==> config.mk <==
export PLATFORM = asap7
export DESIGN_NAME = alu_result_buffer
export DESIGN_NICKNAME = d
export VERILOG_FILES = /design/src/rtl/alu_pkg.sv /design/src/rtl/alu_fifo_mem.sv /design/src/rtl/alu_result_buffer.sv
export SDC_FILE = /design/constraint.sdc
export NUM_CORES = 1
export LEC_CHECK = 0
export ABC_AREA = 0
export BUFFER_PORTS_ARGS = -buffer_cell BUFx4_ASAP7_75t_R
export CAP_MARGIN = 5
export CELL_PAD_IN_SITES_DETAIL_PLACEMENT = 1
export CELL_PAD_IN_SITES_GLOBAL_PLACEMENT = 1
export CORE_MARGIN = 2.5
export CORE_UTILIZATION = 47
export CORNER = BC
export DETAILED_ROUTE_END_ITERATION = 12
export GPL_ROUTABILITY_DRIVEN = 0
export PLACE_DENSITY_LB_ADDON = 0.1
export SLEW_MARGIN = 20
export SYNTH_ARGS = -nofsm -noshare
export SYNTH_HDL_FRONTEND = slang
export SYNTH_SLANG_ARGS = --single-unit
==> constraint.sdc <==
# times in ps, capacitances in fF
create_clock -name clk -period 240 [get_ports clk]
set_input_delay 0 -clock clk [delete_from_list [all_inputs] [get_ports clk]]
set_output_delay 0 -clock clk [all_outputs]
set_load 2 [all_outputs]
==> src/rtl/alu_pkg.sv <==
// Shared adder-result definitions: flag bit positions, widths and the FIFO entry layout.
package alu_pkg;

    localparam int unsigned FLG_S  = 0;
    localparam int unsigned FLG_Z  = 1;
    localparam int unsigned FLG_C  = 2;
    localparam int unsigned FLG_P  = 3;
    localparam int unsigned FLG_V  = 4;

    localparam int unsigned FLAG_W  = 5;
    localparam int unsigned DATA_W  = 16;
    localparam int unsigned ENTRY_W = FLAG_W + DATA_W;

    // One buffered adder result: flags in the upper bits, sum in the lower bits.
    typedef struct packed {
        logic [FLAG_W-1:0] flags;
        logic [DATA_W-1:0] z;
    } entry_t;

endpackage : alu_pkg

==> src/rtl/alu_fifo_mem.sv <==
// Result storage: DEPTH entries, one synchronous write port, one asynchronous read port.
module alu_fifo_mem
    import alu_pkg::*;
#(
    parameter int unsigned DEPTH = 4
) (
    input  logic                       clk,
    input  logic                       wr_en,
    input  logic [$clog2(DEPTH)-1:0]   wr_addr,
    input  entry_t                     wr_data,
    input  logic [$clog2(DEPTH)-1:0]   rd_addr,
    output entry_t                     rd_data
);

    entry_t mem [DEPTH];

    // Array is deliberately not reset; validity is tracked by the pointer logic.
    always_ff @(posedge clk) begin
        if (wr_en) begin
            mem[wr_addr] <= wr_data;
        end
    end

    // Asynchronous read gives first-word fall-through at the head.
    always_comb begin
        rd_data = mem[rd_addr];
    end

endmodule : alu_fifo_mem

==> src/rtl/alu_result_buffer.sv <==
// Buffers adder results in a FWFT FIFO and keeps sticky carry/overflow and an overflow counter.
module alu_result_buffer
    import alu_pkg::*;
#(
    parameter int unsigned DEPTH = 4,
    parameter int unsigned CNT_W = 8
) (
    input  logic                      clk,
    input  logic                      rst_n,
    input  logic                      in_valid,
    output logic                      in_ready,
    input  logic [DATA_W-1:0]         in_z,
    input  logic [FLAG_W-1:0]         in_flags,
    output logic                      out_valid,
    input  logic                      out_ready,
    output logic [DATA_W-1:0]         out_z,
    output logic [FLAG_W-1:0]         out_flags,
    output logic [$clog2(DEPTH):0]    level,
    output logic [1:0]                sticky_cv,
    output logic [CNT_W-1:0]          ovf_count,
    input  logic                      clear_stat
);

    localparam int unsigned AW = $clog2(DEPTH);
    localparam int unsigned LW = AW + 1;
    localparam logic [CNT_W-1:0] CNT_MAX = '1;

    logic [AW-1:0]    wr_ptr;
    logic [AW-1:0]    rd_ptr;
    logic             push;
    logic             pop;
    logic [LW-1:0]    level_nxt;
    logic [1:0]       sticky_nxt;
    logic [CNT_W-1:0] count_nxt;
    entry_t           wr_entry;
    entry_t           head;

    // Handshake qualifiers derived from the registered occupancy; a full FIFO never bypasses.
    always_comb begin
        in_ready  = (level < LW'(DEPTH));
        out_valid = (level != '0);
        push      = in_valid && in_ready;
        pop       = out_valid && out_ready;
        wr_entry  = '{flags: in_flags, z: in_z};
        out_z     = head.z;
        out_flags = head.flags;
    end

    alu_fifo_mem #(
        .DEPTH   (DEPTH)
    ) u_mem (
        .clk     (clk),
        .wr_en   (push),
        .wr_addr (wr_ptr),
        .wr_data (wr_entry),
        .rd_addr (rd_ptr),
        .rd_data (head)
    );

    // Next occupancy: simultaneous push and pop leaves it unchanged.
    always_comb begin
        level_nxt = level;
        if (push && !pop) begin
            level_nxt = level + LW'(1);
        end else if (pop && !push) begin
            level_nxt = level - LW'(1);
        end
    end

    // Statistics: clear applies first, then the current push is recorded on top.
    always_comb begin
        sticky_nxt = clear_stat ? 2'b00 : sticky_cv;
        count_nxt  = clear_stat ? '0 : ovf_count;
        if (push) begin
            sticky_nxt[1] = sticky_nxt[1] | in_flags[FLG_V];
            sticky_nxt[0] = sticky_nxt[0] | in_flags[FLG_C];
            if (in_flags[FLG_V] && (count_nxt != CNT_MAX)) begin
                count_nxt = count_nxt + CNT_W'(1);
            end
        end
    end

    // Pointer and occupancy registers; pointers wrap naturally since DEPTH is a power of two.
    always_ff @(posedge clk or negedge rst_n) begin
        if (!rst_n) begin
            wr_ptr <= '0;
            rd_ptr <= '0;
            level  <= '0;
        end else begin
            if (push) begin
                wr_ptr <= wr_ptr + AW'(1);
            end
            if (pop) begin
                rd_ptr <= rd_ptr + AW'(1);
            end
            level <= level_nxt;
        end
    end

    // Sticky flag and saturating overflow counter registers.
    always_ff @(posedge clk or negedge rst_n) begin
        if (!rst_n) begin
            sticky_cv <= 2'b00;
            ovf_count <= '0;
        end else begin
            sticky_cv <= sticky_nxt;
            ovf_count <= count_nxt;
        end
    end

endmodule : alu_result_buffer
==> impl_metrics.yaml, run 1 <==
status:
  run_status: "completed"
power_and_ir_drop:
  p_leak_nw: 49.4
  power_frac_comb_pct: 48.7
  max-vdd-ir-drop_v: 0.0143
  power_density_nw_per_um2: 43700
  power_switching_mw: 1.23
  pwr-share-clk_pct: 12.8
  p_sw_share_pct: 33.1
  p_int_mw: 2.49
  power_frac_seq_pct: 38.5
floorplan:
  core-area_um2: 139
  placementRows: 43
  chipHeight_um: 17.0
  io_pins: 62
  die_w_um: 17.0
  start_util_pct: 48.9
  dieArea_um2: 289
global_routing:
  grt_max_degree: 66
  overflow: 0
  grt_usage_pct: 6.46
  first_global_vias: 5054
  grt_pass1_wl_mm: 2.43
synth:
  syn_avg_cell_area_um2: 0.132
  yosysUniqueCellTypes: 32
  synth_flop_cell: "DFFHQNx1"
  ys_seq_area_share_pct: 45.7
  ys_ff_latch: 101
  synthArstFlopShare_pct: 16.8
  syn-cell-area_um2: 67.7
  synthCells: 513
  synth_warnings: 1
worst_setup_path:
  reg2reg_slack_ps: 31
  r2r_cells: 6
  crit_arrival_ps: 239
  cp.required_ps: 240
  r2r_start: "level[2]"
  slowest_stage: "DFFASRHQNx1"
  start_kind: "flip-flop"
  critical_path_depth: 4
  critPathTopFamily: "compound AO/OA/AOI/OAI gates"
  cp_max_fo: 65
  cp_cell_sequence: "BUFx6f, OA211x2, AO21x1, BUFx4"
  critical_path_class: "reg2out"
  r2r_end: "u_mem.mem[1][8]"
  crit_path_end_kind: "output port"
  cp.buffers_inverters: 2
  crit_path_max_incr_delay_ps: 53
sta:
  setup_viol: 0
  hold_violations: 0
  period_share_pct: 99.6
  setup_tns_ps: 0
  period_needed_ps: 239
  fin_skew_ps: 3.12
  fin_worst_hold_slack_ps: 2.58
  max_freq_mhz: 4180
  rsz0062_at_grt: "no"
  final_critical_path_setup_slack_ps: 0.935
  worstMarginPinSlew_ps: 109
  max_slew_margin_pct: 66.1
  drv_slew: 0
routing:
  wl_m3_um: 763
  drt_iter0_markers: 145
  route.detailed.drc: 0
  ant_nets: 0
  wl_m2_um: 564
  vias_per_cell: 6.30
  num_vias: 4838
  wl_mm: 1.49
  wl_m4_um: 126
  wl_per_cell_um: 1.94
  first_pass_iters: 4
layout:
  final_cell_mix: "AO21x1 (105), BUFx2 (98), NOR2x1 (90)"
  drive_above_1_share_pct: 37.0
  fillers: 1025
  final_nets: 704
  antenna_cells: 0
  syn_to_final_growth_pct: 25.8
  final_common_cell: "AO21x1"
cts:
  cts_max_level: 3
  cts.root.buffer_cell: "BUFx4"
  cts_tree: "built"
  insertion_delay_ps: 49
  max-clock-path-buffers: 2
  cts_made_buffers: 9
  cts.sinks: 101
  cts_setup_buffers: 0
  clk_pin_slew_ps: 23
placed_design:
  io_buffer_count: 61
  hpwl_um: 961
  pre_cts_slack_ps: 39.0
hold_path:
  min_path_type: "in2async"
flow_run:
  maxCapViolCount: 0
worst min-delay path, delay by kind of cell:
family	cells	cell delay (ps)
buffers and inverters	5	78
power by group through the flow:
stage,Clock [mW],Combinational [mW],Sequential (mW)
floorplan,0,1.35,1.42
global placement,0,1.70,1.45
detailed placement,0,1.72,1.46
CTS,0.482,1.83,1.44
global route,0.499,1.91,1.46
finish,0.477,1.82,1.44
cells by family after synthesis:
logic type,synth area share [%]
flops,45.7
other cells,0.0646
simple gates,21.7
xor+xnor,1.94
buf+inv,7.38
compound gates,23.0
fa+ha+maj,0.301
how the worst max path moves through the flow:
stage	startpoint	slack, ps	to
floorplan	level[2]	50	level[2]
finish	rd_ptr[0]	0.9	out_flags[1]
detailed placement	level[2]	39	level[2]
global placement	level[2]	42	level[2]
global route	rd_ptr[0]	3	out_z[11]
CTS	rd_ptr[1]	14	out_z[1]
per-layer routing:
metal,up-vias,track usage [%],share of wire (%)
M1,1992,-,-
M2,2637,13.0,38
M3,167,13.9,51
M4,42,2.55,8.4
M5,0,1.82,2.5
M6,0,0,0
M7,-,0,0
metrics by stage:
| step | total power, mW | utilization (%) | instance area [um^2] | cells |
|---|---|---|---|---|
| finish | 3.73 | 61.5 | 85.2 | 768 |
| global route | 3.87 | 61.5 | 85.2 | 768 |
| CTS | 3.75 | 61.5 | 85.2 | 768 |
| detailed placement | 3.18 | 54.6 | 75.6 | 654 |
| global placement | 3.15 | 54.6 | 75.6 | 654 |
| floorplan | 2.77 | - | 68.4 | 529 |
flip-flops by register name, indices dropped and copies added, names as in the netlist:
signal and cells:
level 3, wr_ptr 2, rd_ptr 2, sticky_cv 2, u_mem.mem 84, ovf_count 8
repair_timing:
action,in CTS,in global routing
endpoints found under the hold margin,118,0
pin swaps,0,1
resized for setup,1,0
hold buffers,98,0
endpoints found under the setup margin,20,17
final cells by class:
cell class	count	area, um^2	share of cell area (%)
multi-input combinational	331	31.8	37.2
sequential	101	30.9	36.3
timing repair buffer	172	14.9	17.4
tap	86	2.51	2.94
clock buffer	16	2.46	2.89
inverter	45	1.98	2.33
tie	17	0.744	0.872
synthesized netlist by cell type (all sizes together) (7+ instances only):
library cell / n / area, um^2
AND3: 7 / 0.612
AO21: 105 / 9.19
BUF: 35 / 3.03
DFFASRHQN: 17 / 6.44
DFFHQN: 84 / 24.5
INV: 45 / 1.97
NAND2: 26 / 2.33
NOR2: 90 / 7.87
OA21: 7 / 0.714
OA211: 22 / 2.57
OAI21: 19 / 2.22
OR2: 19 / 1.69
OR4: 7 / 0.729
XNOR2: 8 / 1.31
No activity file was read; power rests on OpenSTA's default activity.
==> run 2: changes to the inputs <==
Settings changed: RECOVER_POWER from default to 100.
==> run 2 against run 1 <==
  * Highest routed layer unchanged
  * Flip-flop and latch count unchanged
  * The flow now finishes with violations (setup timing)
  * Via count about the same
  * Critical path type unchanged
  * Largest power group unchanged
  * Critical path depth unchanged
  * Worst setup slack got worse by 5.6 ps
==> impl_metrics.yaml, run 2 (synthesized netlist as in run 1, its figures left out) <==
cts:
  cts.sinks: 101
  cts.root.buffer_cell: "BUFx4"
  cts_setup_buffers: 0
  cts_max_level: 3
  insertion_delay_ps: 49
  max-clock-path-buffers: 2
  clk_pin_slew_ps: 23
  cts_made_buffers: 9
  cts_tree: "built"
routing:
  wl_mm: 1.49
  vias_per_cell: 6.30
  wl_m3_um: 762
  route.detailed.drc: 0
  wl_m4_um: 124
  drt_iter0_markers: 140
  ant_nets: 0
  wl_per_cell_um: 1.94
  wl_m2_um: 566
  num_vias: 4837
  first_pass_iters: 4
layout:
  fin_area_um2: 84.8
  syn_to_final_growth_pct: 25.2
  multiInputGateArea_um2: 31.7
  largest_reg_flops: 84
  final_nets: 704
  seqCellArea_um2: 30.9
  fillers: 1027
  regMostFlops: "u_mem.mem"
  top_regs: "u_mem.mem x84, ovf_count x8, level x3"
  final_cell_mix: "AO21x1 (105), BUFx2 (105), NOR2x1 (90)"
  antenna_cells: 0
  drive_above_1_share_pct: 36.8
placed_design:
  place_area_um2: 75.6
  io_buffer_count: 61
  hpwl_um: 961
status:
  run_status: "complete, but fails checks"
  violations: "setup timing"
worst_setup_path:
  cp.required_ps: 240
  cp.buffers_inverters: 2
  crit_arrival_ps: 245
  slowest_stage: "DFFASRHQNx1"
  critPathTopFamily: "compound AO/OA/AOI/OAI gates"
  critical_path_class: "reg2out"
  crit_path_max_incr_delay_ps: 53
  cp_max_fo: 65
  r2r_cells: 6
  crit_path_end_kind: "output port"
  cp_cell_sequence: "BUFx6f, OA211x2, AO21x1, BUFx4"
  start_kind: "flip-flop"
  critical_path_depth: 4
sta:
  period_needed_ps: 245
  max_freq_mhz: 4090
  drv_slew: 0
  setup_tns_ps: -20.7
  hold_violations: 0
  worstMarginPinSlew_ps: 121
  final_critical_path_setup_slack_ps: -4.71
  rsz0062_at_grt: "no"
  setup_viol: 7
  period_share_pct: 102
  max_slew_margin_pct: 62.1
  fin_skew_ps: 3.21
power_and_ir_drop:
  fin_total_pwr_mw: 3.72
  pwr-share-clk_pct: 12.8
  power_density_nw_per_um2: 43900
  power_switching_mw: 1.23
  p_leak_nw: 48.7
  power_frac_comb_pct: 48.7
  max-vdd-ir-drop_v: 0.0143
  p_sw_share_pct: 33.1
  p_int_mw: 2.49
  power_frac_seq_pct: 38.5
floorplan:
  core-area_um2: 139
  dieArea_um2: 289
  placementRows: 43
  io_pins: 62
  die_w_um: 17.0
  chipHeight_um: 17.0
  start_util_pct: 48.9
global_routing:
  first_global_vias: 5054
  overflow: 0
  grt_pass1_wl_mm: 2.43
  grt_max_degree: 66
  grt_usage_pct: 6.46
hold_path:
  min_path_type: "in2async"
flow_run:
  maxCapViolCount: 0
==> run 2: changes by cell type in the layout (fill, tap and decap cells not counted) <==
cell / before / now
BUFx2: 98 / 105
BUFx3: 7 / 5
BUFx6f: 6 / 1
NAND2x1: 25 / 26
NAND2x2: 1 / 0
==> run 2: path summary, 6_finish.rpt <==
kind	slack, ps	startpoint	end
worst max-delay path	-5	rd_ptr[0]	out_flags[1]
worst min-delay path	3	rst_n	level[1]
worst max register to register	18	level[2]	u_mem.mem[1][8]
worst min register to register	46	u_mem.mem[0][20]	u_mem.mem[0][20]
max in group asynchronous	219	rst_n	ovf_count[5]
min in group clk	4	out_ready	level[2]
==> run 2: power by group through the flow <==
| stage | Sequential (mW) | Clock [mW] | Combinational [mW] |
|---|---|---|---|
| 6_report | 1.43 | 0.478 | 1.81 |
| 5_1_grt | 1.46 | 0.499 | 1.91 |
| 4_1_cts | 1.44 | 0.482 | 1.83 |
| 3_5_place_dp | 1.46 | 0 | 1.72 |
| 3_3_place_gp | 1.45 | 0 | 1.70 |
| 2_1_floorplan | 1.42 | 0 | 1.35 |
==> run 2: area by class of cell <==
| class | count | area share [%] |
|---|---|---|
| tie cells | 17 | 0.877 |
| repair buffers | 172 | 17.1 |
| flip-flops and latches | 101 | 36.5 |
| multi-input cells | 331 | 37.4 |
| inverters | 45 | 2.34 |
| well taps | 86 | 2.96 |
| clock buffers | 16 | 2.91 |
==> run 2: stage by stage <==
step / util, % / hold slack (ps) / worst slack (ps) / std cells
floorplan: - / -16.9 / 50.3 / 529
global placement: 54.6 / 8.84 / 41.8 / 654
detailed placement: 54.6 / 8.65 / 39.0 / 654
CTS: 61.5 / 0.293 / 13.9 / 768
global route: 61.2 / 0.992 / 3.46 / 768
finish: 61.2 / 2.78 / -4.71 / 768
==> run 2: timing repair <==
action | CTS | global route
setup endpoints to repair | 20 | 17
hold endpoints to repair | 118 | 0
gates resized for setup | 1 | 0
pin swaps | 0 | 1
hold buffers | 98 | 0
==> run 2: worst min-delay path: stages <==
cell and delay, ps:
BUFx2 10, BUFx2 11, BUFx2 11, BUFx4 16, BUFx2 30
==> run 2: layer usage <==
metal | up-vias | share of wire (%) | track usage, %
M1 | 1992 | - | -
M2 | 2628 | 38 | 13.0
M3 | 174 | 51 | 13.9
M4 | 43 | 8.3 | 2.55
M5 | 0 | 2.5 | 1.82
M6 | 0 | 0 | 0
M7 | - | 0 | 0
